$ cat config.mk
export PLATFORM = asap7
export DESIGN_NAME = button_reader_flat
export DESIGN_NICKNAME = d
export VERILOG_FILES = /design/src/rtl/button_pkg.sv /design/src/rtl/button_reader_if.sv /design/src/rtl/button_sync.sv /design/src/rtl/button_reader.sv /design/src/flat_wrapper.sv
export SDC_FILE = /design/constraint.sdc
export NUM_CORES = 1
export LEC_CHECK = 0
export CAP_MARGIN = 20
export CORE_UTILIZATION = 45
export CORNER = WC
export DETAILED_ROUTE_END_ITERATION = 6
export DONT_BUFFER_PORTS = 1
export PLACE_DENSITY_LB_ADDON = 0.12
export SYNTH_ARGS = -nofsm -noshare
export SYNTH_HDL_FRONTEND = slang
export SYNTH_HIERARCHICAL = 1
export SYNTH_MINIMUM_KEEP_SIZE = 0
export SYNTH_SLANG_ARGS = --single-unit
$ cat constraint.sdc
# times in ps, capacitances in fF
create_clock -name CLOCK_50 -period 610 [get_ports CLOCK_50]
set_input_delay 91.5 -clock CLOCK_50 [delete_from_list [all_inputs] [get_ports CLOCK_50]]
set_output_delay 91.5 -clock CLOCK_50 [all_outputs]
set_load 1 [all_outputs]
$ cat src/rtl/button_pkg.sv
// button_pkg: shared types and constants for the push-button reader.
// The optional auto-repeat feature is enabled by defining BUTTON_REPEAT_EN.
package button_pkg;

    // Default timing for a 50 MHz CLOCK_50.
    localparam int unsigned DEF_DEBOUNCE_CYCLES   = 1_000_000;   // 20 ms
    localparam int unsigned DEF_LONG_PRESS_CYCLES = 50_000_000;  // 1 s
    localparam int unsigned DEF_REPEAT_CYCLES     = 10_000_000;  // 200 ms

    typedef enum logic [2:0] {
        IDLE        = 3'd0,
        DEB_PRESS   = 3'd1,
        HELD        = 3'd2,
        LONG_HELD   = 3'd3,
        DEB_RELEASE = 3'd4
    } btn_state_t;

    // Counter width for a counter that must hold values up to cycles-1,
    // with one spare bit of headroom.
    function automatic int cnt_width(input int unsigned cycles);
        return $clog2(cycles) + 1;
    endfunction

endpackage

$ cat src/rtl/button_reader_if.sv
// button_reader_if: raw pad input plus the clean event outputs of the reader.
// slave  = the reader itself, master = the pad / consumer side.
interface button_reader_if;

    logic BUTTON_IN;
    logic pressed;
    logic press_pulse;
    logic release_pulse;
    logic short_press;
    logic long_press;

    modport master (
        output BUTTON_IN,
        input  pressed,
        input  press_pulse,
        input  release_pulse,
        input  short_press,
        input  long_press
    );

    modport slave (
        input  BUTTON_IN,
        output pressed,
        output press_pulse,
        output release_pulse,
        output short_press,
        output long_press
    );

endinterface

$ cat src/rtl/button_sync.sv
// button_sync: two-flop synchronizer for the raw button pad, followed by
// polarity normalization so btn_act is 1 while the button is pressed.
// Reset loads the released pad level so no phantom press appears after reset.
module button_sync #(
    parameter bit ACTIVE_LOW = 1'b1
) (
    input  logic CLOCK_50,
    input  logic reset,
    input  logic BUTTON_IN,
    output logic btn_act
);

    localparam logic RELEASED_LEVEL = ACTIVE_LOW ? 1'b1 : 1'b0;

    logic sync_1;
    logic sync_2;

    // two-stage metastability filter on the asynchronous pad
    always_ff @(posedge CLOCK_50 or posedge reset) begin
        if (reset) begin
            sync_1 <= RELEASED_LEVEL;
            sync_2 <= RELEASED_LEVEL;
        end else begin
            sync_1 <= BUTTON_IN;
            sync_2 <= sync_1;
        end
    end

    assign btn_act = ACTIVE_LOW ? ~sync_2 : sync_2;

endmodule

$ cat src/rtl/button_reader.sv
// button_reader: synchronizes and debounces one push-button and emits
// single-cycle press / release / short / long event pulses.
// Define BUTTON_REPEAT_EN to re-fire press_pulse every REPEAT_CYCLES while
// the button stays in the long-hold state.
//
// state       | meaning
// ------------+------------------------------------------------------------
// IDLE        | released level accepted, waiting for btn_act
// DEB_PRESS   | btn_act seen, counting stable pressed cycles
// HELD        | press accepted, hold_cnt running towards long_press
// LONG_HELD   | long_press already issued for this press
// DEB_RELEASE | btn_act dropped, counting stable released cycles; a bounce
//             | returns to the origin state (HELD or LONG_HELD)
module button_reader
    import button_pkg::*;
#(
    parameter int unsigned DEBOUNCE_CYCLES   = DEF_DEBOUNCE_CYCLES,
    parameter int unsigned LONG_PRESS_CYCLES = DEF_LONG_PRESS_CYCLES,
    parameter bit          ACTIVE_LOW        = 1'b1
`ifdef BUTTON_REPEAT_EN
    ,
    parameter int unsigned REPEAT_CYCLES     = DEF_REPEAT_CYCLES
`endif
) (
    input  logic           CLOCK_50,
    input  logic           reset,
    button_reader_if.slave bus
);

    localparam int DEB_W  = cnt_width(DEBOUNCE_CYCLES);
    localparam int HOLD_W = cnt_width(LONG_PRESS_CYCLES);

    localparam logic [DEB_W-1:0]  DEB_LAST  = DEB_W'(DEBOUNCE_CYCLES - 1);
    localparam logic [HOLD_W-1:0] HOLD_LAST = HOLD_W'(LONG_PRESS_CYCLES - 1);

`ifdef BUTTON_REPEAT_EN
    localparam int REP_W = cnt_width(REPEAT_CYCLES);
    localparam logic [REP_W-1:0] REP_LAST = REP_W'(REPEAT_CYCLES - 1);
`endif

    logic btn_act;

    btn_state_t        state_q, state_d;
    logic              origin_long_q, origin_long_d;
    logic [DEB_W-1:0]  deb_cnt_q, deb_cnt_d, deb_inc;
    logic [HOLD_W-1:0] hold_cnt_q, hold_cnt_d;
`ifdef BUTTON_REPEAT_EN
    logic [REP_W-1:0]  rep_cnt_q, rep_cnt_d;
`endif

    logic pressed_q, pressed_d;
    logic press_pulse_q, press_pulse_d;
    logic release_pulse_q, release_pulse_d;
    logic short_press_q, short_press_d;
    logic long_press_q, long_press_d;

    button_sync #(
        .ACTIVE_LOW (ACTIVE_LOW)
    ) u_sync (
        .CLOCK_50  (CLOCK_50),
        .reset     (reset),
        .BUTTON_IN (bus.BUTTON_IN),
        .btn_act   (btn_act)
    );

    // The debounce compare looks at the incremented count so the IDLE cycle
    // that first saw btn_act counts towards the DEBOUNCE_CYCLES stable cycles.
    assign deb_inc = deb_cnt_q + DEB_W'(1);

    // next-state, counter and event decode
    always_comb begin
        state_d         = state_q;
        origin_long_d   = origin_long_q;
        deb_cnt_d       = deb_cnt_q;
        hold_cnt_d      = hold_cnt_q;
`ifdef BUTTON_REPEAT_EN
        rep_cnt_d       = rep_cnt_q;
`endif
        pressed_d       = pressed_q;
        press_pulse_d   = 1'b0;
        release_pulse_d = 1'b0;
        short_press_d   = 1'b0;
        long_press_d    = 1'b0;

        case (state_q)
            IDLE: begin
                pressed_d  = 1'b0;
                deb_cnt_d  = '0;
                hold_cnt_d = '0;
`ifdef BUTTON_REPEAT_EN
                rep_cnt_d  = '0;
`endif
                if (btn_act) begin
                    state_d = DEB_PRESS;
                end
            end

            DEB_PRESS: begin
                if (!btn_act) begin
                    state_d = IDLE;
                end else begin
                    deb_cnt_d = deb_inc;
                    if (deb_inc == DEB_LAST) begin
                        state_d       = HELD;
                        pressed_d     = 1'b1;
                        press_pulse_d = 1'b1;
                        hold_cnt_d    = '0;
                    end
                end
            end

            HELD: begin
                // Terminal count wins over a simultaneous drop of btn_act:
                // long_press fires and the release debounce remembers it.
                if (hold_cnt_q == HOLD_LAST) begin
                    state_d      = LONG_HELD;
                    long_press_d = 1'b1;
                end else begin
                    hold_cnt_d = hold_cnt_q + HOLD_W'(1);
                end
                if (!btn_act) begin
                    state_d       = DEB_RELEASE;
                    deb_cnt_d     = '0;
                    origin_long_d = (hold_cnt_q == HOLD_LAST);
                end
            end

            LONG_HELD: begin
`ifdef BUTTON_REPEAT_EN
                if (rep_cnt_q == REP_LAST) begin
                    press_pulse_d = 1'b1;
                    rep_cnt_d     = '0;
                end else begin
                    rep_cnt_d = rep_cnt_q + REP_W'(1);
                end
`endif
                if (!btn_act) begin
                    state_d       = DEB_RELEASE;
                    deb_cnt_d     = '0;
                    origin_long_d = 1'b1;
                end
            end

            DEB_RELEASE: begin
                if (btn_act) begin
                    state_d = origin_long_q ? LONG_HELD : HELD;
                end else begin
                    deb_cnt_d = deb_inc;
                    if (deb_inc == DEB_LAST) begin
                        state_d         = IDLE;
                        pressed_d       = 1'b0;
                        release_pulse_d = 1'b1;
                        short_press_d   = ~origin_long_q;
                        deb_cnt_d       = '0;
                        hold_cnt_d      = '0;
`ifdef BUTTON_REPEAT_EN
                        rep_cnt_d       = '0;
`endif
                    end
                end
            end

            default: begin
                state_d   = IDLE;
                pressed_d = 1'b0;
            end
        endcase
    end

    // state, counters and registered outputs
    always_ff @(posedge CLOCK_50 or posedge reset) begin
        if (reset) begin
            state_q         <= IDLE;
            origin_long_q   <= 1'b0;
            deb_cnt_q       <= '0;
            hold_cnt_q      <= '0;
`ifdef BUTTON_REPEAT_EN
            rep_cnt_q       <= '0;
`endif
            pressed_q       <= 1'b0;
            press_pulse_q   <= 1'b0;
            release_pulse_q <= 1'b0;
            short_press_q   <= 1'b0;
            long_press_q    <= 1'b0;
        end else begin
            state_q         <= state_d;
            origin_long_q   <= origin_long_d;
            deb_cnt_q       <= deb_cnt_d;
            hold_cnt_q      <= hold_cnt_d;
`ifdef BUTTON_REPEAT_EN
            rep_cnt_q       <= rep_cnt_d;
`endif
            pressed_q       <= pressed_d;
            press_pulse_q   <= press_pulse_d;
            release_pulse_q <= release_pulse_d;
            short_press_q   <= short_press_d;
            long_press_q    <= long_press_d;
        end
    end

    assign bus.pressed       = pressed_q;
    assign bus.press_pulse   = press_pulse_q;
    assign bus.release_pulse = release_pulse_q;
    assign bus.short_press   = short_press_q;
    assign bus.long_press    = long_press_q;

endmodule
$ cat src/flat_wrapper.sv
// flat-port wrapper written by rule: the top's interface ports become plain ports
module button_reader_flat import button_pkg::*;
#(
    parameter int unsigned DEBOUNCE_CYCLES   = DEF_DEBOUNCE_CYCLES,
    parameter int unsigned LONG_PRESS_CYCLES = DEF_LONG_PRESS_CYCLES,
    parameter bit          ACTIVE_LOW        = 1'b1

)
  (CLOCK_50, reset, bus_BUTTON_IN, bus_pressed, bus_press_pulse, bus_release_pulse, bus_short_press, bus_long_press);
  button_reader_if bus_i ();
  input  logic CLOCK_50;
  input  logic reset;
  input wire logic [$bits(bus_i.BUTTON_IN)-1:0] bus_BUTTON_IN;
  output wire logic [$bits(bus_i.pressed)-1:0] bus_pressed;
  output wire logic [$bits(bus_i.press_pulse)-1:0] bus_press_pulse;
  output wire logic [$bits(bus_i.release_pulse)-1:0] bus_release_pulse;
  output wire logic [$bits(bus_i.short_press)-1:0] bus_short_press;
  output wire logic [$bits(bus_i.long_press)-1:0] bus_long_press;
  assign bus_i.BUTTON_IN = bus_BUTTON_IN;
  assign bus_pressed = bus_i.pressed;
  assign bus_press_pulse = bus_i.press_pulse;
  assign bus_release_pulse = bus_i.release_pulse;
  assign bus_short_press = bus_i.short_press;
  assign bus_long_press = bus_i.long_press;
  button_reader #(.DEBOUNCE_CYCLES(DEBOUNCE_CYCLES), .LONG_PRESS_CYCLES(LONG_PRESS_CYCLES), .ACTIVE_LOW(ACTIVE_LOW)) u_core (.CLOCK_50(CLOCK_50), .reset(reset), .bus(bus_i));
endmodule
==> flow_summary.rst, run 1 <==
.. list-table::
   :header-rows: 1

   * - Metric
     - Value
   * - Library cell with the largest summed area after synthesis
     - DFFASRHQNx1
   * - CP arrival
     - between 600 and 700 ps
   * - CTS Buffer Depth
     - 2
   * - Clock insertion delay at the later pin of the skew report
     - about 90 ps
   * - Power dissipated by switching net loads
     - 0.0825 mW
   * - Number of global-route vias before repair
     - 4,029
   * - Die extent in x
     - 13.3 um
   * - Number of setup violations in the final report
     - 0
   * - CTS tree
     - built
   * - Ratio of cells with drive above 1 in the final layout
     - 0.348
   * - Maximum clock frequency
     - 1650 MHz
   * - Total congestion overflow
     - 0
   * - Syn avg cell area
     - 0.135 um2
   * - Fill cell instance count of the final layout
     - ~690
   * - Buffers plus inverters on the worst setup path
     - 2
   * - Final Slew Violations
     - 0
   * - Most common library cell in the layout ignoring fill and taps
     - BUFx2
   * - Unique masters post-synth
     - 42
   * - Avg WL per Cell
     - 1.87 um
   * - Post-route cell area
     - 68.1 um2
   * - Synthesis-stage register bit count
     - 59
   * - Timing startpoint of the critical path
     - u_core/deb_cnt_q[1]
   * - Minimum setup slack among reg-to-reg paths
     - 3 ps
   * - Run status
     - completed
   * - Commonest cells after routing, fill and taps aside
     - BUFx2 (68), DFFASRHQNx1 (59), TIEHIx1 (59)
   * - Max-capacitance violation count
     - 0
   * - Delay-heaviest family, CP
     - simple AND/OR/NAND/NOR gates
   * - Required @ worst endpoint
     - 693 ps
   * - Gate power share
     - 0.403
   * - Remaining antenna violation count
     - 0
   * - Kind of start point of the critical path
     - register
   * - Primary FF master, synth
     - DFFASRHQNx1
   * - Cell count after synthesis
     - ~430
   * - Switching power share of the total
     - 0.384
   * - RR Startpoint
     - u_core/deb_cnt_q[1]
   * - Clk sinks
     - 59
   * - Slowest-stage cell, CP
     - DFFASRHQNx1
   * - Worst-case clock skew
     - 6.14 ps
   * - Yosys warnings
     - 34
   * - Part of the power in registers
     - 0.274
   * - Count of input and output buffers
     - 0
   * - First-pass GRT wire length
     - 1.90 mm
   * - Total Routing Usage GR
     - 0.0829
   * - Number of nets at the end of the flow
     - 548
   * - Maximum number of pins on one net before global-route repair
     - 42
   * - Dominant combinational cell family by area after synthesis
     - simple AND/OR/NAND/NOR gates
   * - Cts bufs inserted
     - 9
   * - H-Tree Depth
     - 3
   * - HPWL after detailed placement
     - ~850 um
   * - Summed instance area of the synthesized netlist
     - 57.6 um2
   * - Drt first pass iters
     - 3
   * - Post-synthesis compound-gate area fraction
     - 0.218
   * - Leakage power of the design
     - around 800 nW
   * - Die Height
     - 13.3 um
   * - P_int
     - about 0.13 mW
   * - Diodes inserted
     - 0
   * - 1st-iter DRT viols
     - 132
   * - Area occupied by multi-input gates
     - 30.5 um2
   * - Crit share post-route
     - 0.995
   * - Number of vias per cell after detailed routing
     - 6.94
   * - Critical-path maximum fanout
     - 5
   * - Area occupied by registers
     - 22.4 um2
   * - Power consumption
     - 0.215 mW
   * - Layout area overhead
     - 18.2%
   * - Logic depth of the worst path, buffers included
     - 10
   * - Xor and xnor fraction of the mapped netlist area
     - 0.0279
   * - Slowest cell delay on critical path
     - roughly 110 ps
   * - Clock-pin slew on the worst setup and hold paths
     - 30 ps
   * - Final WL
     - 1.18 mm
   * - Placed inst area
     - 64.9 um2
   * - Placeable core region
     - between 100 and 150 um2
   * - Worst setup path class
     - register to register
   * - Via count of the routed design
     - 4,382
   * - Top-area cell type share of the netlist area
     - 0.388
   * - Pwr per Cell Area
     - between 3000 and 4000 mW/mm2
   * - Post-synthesis async set-or-reset flop share
     - 1.00
   * - Time the final worst path needs with I/O delays and setup
     - 607 ps
   * - End of the critical path
     - u_core/hold_cnt_q[10]
   * - Clock share of power
     - 0.323
   * - Routability Congestion
     - 0.511
   * - Unrepaired setup endpoints after global routing
     - true
   * - Worst R2R End
     - u_core/hold_cnt_q[10]
   * - Sequential share of the synthesized area
     - 0.388
   * - Count of unresolved DRC violations after routing
     - 0
   * - I/O pin count
     - 8
   * - Die footprint
     - 177 um2
   * - Fraction of the mapped netlist area in simple logic gates
     - 0.276
   * - Worst slew margin relative to its limit
     - 0.372
   * - Fraction of the mapped netlist area in adder cells
     - 0.00228
   * - Cell at the root of the clock tree
     - BUFx4
   * - Final Hold Fails
     - 0
   * - Critical Path, Cell by Cell
     - OR5x1 -> OR3x1 -> BUFx3 -> OAI21x1 -> AND3x2 -> AND5x1 -> OA211x2 -> NOR2x2 -> BUFx6f -> AO221x2
   * - Slew of the pin with the lowest slew margin
     - about 200 ps
   * - Peak supply drop
     - 1550 uV
   * - Reg2reg path depth
     - 10
   * - Worst hold path class
     - input pin to async pin
   * - Number of rows in the core area
     - 41
   * - Initial standard-cell utilization of the core
     - 0.463
   * - Endpoint kind of the worst setup timing path
     - register
   * - Cells taking the most area after synthesis
     - DFFASRHQNx1 (39%), AO21x1 (4.4%), OAI21x1 (4.1%)
stage by stage:
step	std cells	util	hold WS, ps	setup WS (ps)	setup TNS (ps)
floorplan	484	-	57.9	-59.4	-1027
global placement	602	0.522	59.1	2.36	0
detailed placement	602	0.522	59.6	-7.55	-22.4
CTS	623	0.540	13.8	6.11	0
global route	631	0.547	11.0	-10.1	-57.0
finish	631	0.547	16.7	3.04	0
synth_stat cells, types with 9 or more instances:
cell and n:
AND2x2 16, AND3x1 24, AND5x1 9, AO21x1 29, BUFx2 15, DFFASRHQNx1 59, INVx1 50, NAND2x1 14
NOR2x1 21, OA21x2 20, OAI21x1 20, OAI22x1 10, OR2x2 18, OR3x1 24, OR4x1 14
registers in the layout (all words and copies together) (netlist names):
signal                    count
u_core/origin_long_q          1
u_core/u_sync/sync_1          1
u_core/hold_cnt_q            27
u_core/u_sync/sync_2          1
u_core/bus.press_pulse        1
u_core/bus.release_pulse      1
u_core/bus.long_press         1
u_core/bus.pressed            1
u_core/deb_cnt_q             21
u_core/state_q                3
u_core/bus.short_press        1
area by class of cell:
cell class / count / share of cell area
Multi-Input combinational cell: 287 / 0.449
Sequential cell: 59 / 0.329
Timing Repair Buffer: 77 / 0.0900
Tie cell: 59 / 0.0379
Tap cell: 82 / 0.0351
Inverter: 52 / 0.0347
Clock buffer: 14 / 0.0238
Clock inverter: 1 / 0.00107
metal layers:
layer | vias up | GRT usage | routed length, um
M1 | 1687 | - | -
M2 | 2491 | 0.184 | 462
M3 | 189 | 0.178 | 628
M4 | 15 | 0.0159 | 66
M5 | 0 | 0.0255 | 21
M6 | 0 | 0 | 0
M7 | - | 0 | 0
power by group through the flow:
| stage | sequential (mW) | clock [mW] | combinational [mW] |
|---|---|---|---|
| after CTS | 0.0591 | 0.0707 | 0.0822 |
| after global routing | 0.0594 | 0.0740 | 0.0912 |
| final | 0.0590 | 0.0694 | 0.0866 |
| after floorplan | 0.0603 | 0 | 0.0696 |
| after global placement | 0.0604 | 0 | 0.0792 |
| after detailed placement | 0.0605 | 0 | 0.0793 |
timing repair:
item	4_1_cts	5_1_grt
setup endpoints to repair	7	12
resized for setup	0	10
hold buffers	4	0
setup buffers	2	6
pin swaps	1	10
endpoints found under the hold margin	3	0
gates cloned	0	2
cell families after synthesis:
group / count (synthesis)
xor+xnor: 10
simple gates: 166
flops: 59
fa+ha+maj: 1
compound gates: 110
other cells: 2
buf+inv: 79
how the worst min path moves through the flow:
stage / startpoint / endpoint / slack (ps) / cells after the start
final: reset / u_core/u_sync/sync_2 / 17 / 3
after global routing: reset / u_core/u_sync/sync_2 / 11 / 3
after CTS: reset / u_core/u_sync/sync_2 / 14 / 3
after detailed placement: reset / u_core/u_sync/sync_1 / 60 / 1
after global placement: reset / u_core/u_sync/sync_1 / 59 / 1
after floorplan: reset / u_core/u_sync/sync_1 / 58 / 1
tightest hold or removal path: stages:
cell   delay [ps]
BUFx2          26
INVx3           9
BUFx2          26
(Power assumes the default switching activity.)
==> inputs of run 2 (changes only) <==
==> constraint.sdc (replaced) <==
# times in ps, capacitances in fF
create_clock -name CLOCK_50 -period 664 [get_ports CLOCK_50]
set_input_delay 99.6 -clock CLOCK_50 [delete_from_list [all_inputs] [get_ports CLOCK_50]]
set_output_delay 99.6 -clock CLOCK_50 [all_outputs]
set_load 1 [all_outputs]
==> flow_summary.rst, run 2 (synthesized netlist as in run 1, its figures left out) <==
.. list-table::
   :header-rows: 1

   * - Metric
     - Value
   * - Run status
     - completed
   * - HPWL after detailed placement
     - roughly 800 um
   * - Crit share post-route
     - 0.955
   * - Worst hold path class
     - input pin to register
   * - Die Height
     - 13.3 um
   * - Slew of the pin with the lowest slew margin
     - 187 ps
   * - Part of the power in registers
     - 0.310
   * - Remaining antenna violation count
     - 0
   * - Sum of routed wire segments on M2
     - ~470 um
   * - Die footprint
     - 177 um2
   * - Required @ worst endpoint
     - 720 ps
   * - Avg WL per Cell
     - approximately 1.9 um
   * - Clk sinks
     - 59
   * - Gate power share
     - 0.383
   * - Number of rows in the core area
     - 41
   * - Ratio of cells with drive above 1 in the final layout
     - 0.291
   * - Top reg by flops
     - u_core/hold_cnt_q
   * - Endpoint kind of the worst setup timing path
     - register
   * - Final standard cell utilization of the core
     - 0.516
   * - CP arrival
     - 690 ps
   * - Clock share of power
     - 0.307
   * - Drt first pass iters
     - 3
   * - Routed wl M3
     - roughly 580 um
   * - Worst setup path class
     - register to register
   * - Count of input and output buffers
     - 0
   * - Switching power share of the total
     - 0.403
   * - Post-Route Hold Slack
     - about 9.9 ps
   * - Total congestion overflow
     - 0
   * - Layout area overhead
     - 11.4%
   * - First-pass GRT wire length
     - 1.83 mm
   * - Post-CTS resize count
     - 0
   * - Placeable core region
     - between 100 and 150 um2
   * - Cell at the root of the clock tree
     - BUFx4
   * - Power dissipated by switching net loads
     - between 0.07 and 0.08 mW
   * - Initial standard-cell utilization of the core
     - 0.463
   * - H-Tree Depth
     - 3
   * - Peak supply drop
     - 1310 uV
   * - Maximum number of pins on one net before global-route repair
     - 37
   * - CTS tree
     - built
   * - Count of unresolved DRC violations after routing
     - 0
   * - Routability Congestion
     - approximately 0.52
   * - Power consumption
     - roughly 0.18 mW
   * - Leakage power of the design
     - 686 nW
   * - 1st-iter DRT viols
     - 92
   * - Unrepaired setup endpoints after global routing
     - false
   * - Clock insertion delay at the later pin of the skew report
     - 89 ps
   * - Max-capacitance violation count
     - 0
   * - Commonest cells after routing, fill and taps aside
     - DFFASRHQNx1 (59), TIEHIx1 (59), INVx1 (49)
   * - Cts bufs inserted
     - 9
   * - Total Routing Usage GR
     - 0.0800
   * - Setup WS post-layout
     - 29.9 ps
   * - Die extent in x
     - ~13 um
   * - Time the final worst path needs with I/O delays and setup
     - 634 ps
   * - Number of nets at the end of the flow
     - 510
   * - Worst slew margin relative to its limit
     - 0.417
   * - Maximum clock frequency
     - 1580 MHz
   * - I/O pin count
     - 8
   * - Pwr per Cell Area
     - 2750 mW/mm2
   * - M4 Routed Length
     - around 53 um
   * - Via count of the routed design
     - 4,213
   * - CTS Buffer Depth
     - 2
   * - Kind of start point of the critical path
     - register
   * - Max FFs per register
     - 27
   * - Number of global-route vias before repair
     - 3,831
   * - Diodes inserted
     - 0
   * - Leading registers by flop count
     - u_core/hold_cnt_q: 27 flops, u_core/deb_cnt_q: 21 flops, u_core/state_q: 3 flops
   * - Final Slew Violations
     - 0
   * - Worst slack at placement
     - 34.0 ps
   * - Clock-pin slew on the worst setup and hold paths
     - 29 ps
   * - Critical-path maximum fanout
     - 10
   * - Worst-case clock skew
     - 5.46 ps
   * - Number of vias per cell after detailed routing
     - a little over 7
   * - Number of setup violations in the final report
     - 0
   * - P_int
     - between 0.1 and 0.15 mW
   * - Final WL
     - 1.13 mm
   * - Final Hold Fails
     - 0
## run 2: cell types whose count changed in the layout (fill, tap and decap cells not counted), moves of 2 or more
cell    previous run  this run
BUFx2             68        39
BUFx6f             6         0
AND2x2            13        16
AND2x4             3         0
BUFx3              5         3
## run 2: power groups by stage
stage / clock network [mW] / registers, mW / logic [mW]
final: 0.0541 / 0.0548 / 0.0677
after global routing: 0.0585 / 0.0551 / 0.0712
after CTS: 0.0552 / 0.0547 / 0.0675
after detailed placement: 0 / 0.0560 / 0.0670
after global placement: 0 / 0.0560 / 0.0671
after floorplan: 0 / 0.0554 / 0.0614
## run 2: routing by layer
metal | global-route usage | share of wire
M6 | 0 | 0
M7 | 0 | 0
M3 | 0.164 | 0.51
M4 | 0.0157 | 0.047
M2 | 0.185 | 0.42
M5 | 0.0262 | 0.020
## run 2: worst max-delay path, cell delays in order, from the launching register on
cell and delay (ps):
DFFASRHQNx1 116, OR4x1 80, OR2x2 45, OR4x1 68, OA211x2 76, AND5x1 44
OA211x2 55, BUFx3 49, OA21x2 45, OAI22x1 20
## run 2: path summary, 6_finish.rpt
kind                            slack (ps)                     to  depth (start not counted)                 start
worst max-delay path                    30  u_core/hold_cnt_q[14]                          9   u_core/deb_cnt_q[4]
worst min-delay path                    10   u_core/u_sync/sync_1                          1         bus_BUTTON_IN
worst max register to register          30  u_core/hold_cnt_q[14]                          9   u_core/deb_cnt_q[4]
worst min register to register          76   u_core/u_sync/sync_2                          1  u_core/u_sync/sync_1
max in group asynchronous              481  u_core/hold_cnt_q[23]                          2                 reset
min in group asynchronous               21   u_core/deb_cnt_q[16]                          1                 reset
## run 2: timing repair
action,4_1_cts,5_1_grt
setup buffers,0,0
hold buffers,3,0
endpoints found under the hold margin,3,0
## run 2: metrics by stage
step / instances / setup TNS (ps) / area (um2)
3_3_place_gp: 575 / 0 / 62.6
3_5_place_dp: 575 / 0 / 62.6
6_report: 591 / 0 / 64.1
2_1_floorplan: 484 / -6.25 / 60.1
4_1_cts: 591 / 0 / 64.1
5_1_grt: 591 / 0 / 64.1
## run 2: cell type report
cell class / count / area, um2
Fill cell: 711 / 60.2
Multi-Input combinational cell: 287 / 30.2
Sequential cell: 59 / 22.4
Timing Repair Buffer: 39 / 2.89
Tie cell: 59 / 2.58
Tap cell: 82 / 2.39
Inverter: 52 / 2.36
Clock buffer: 13 / 1.31
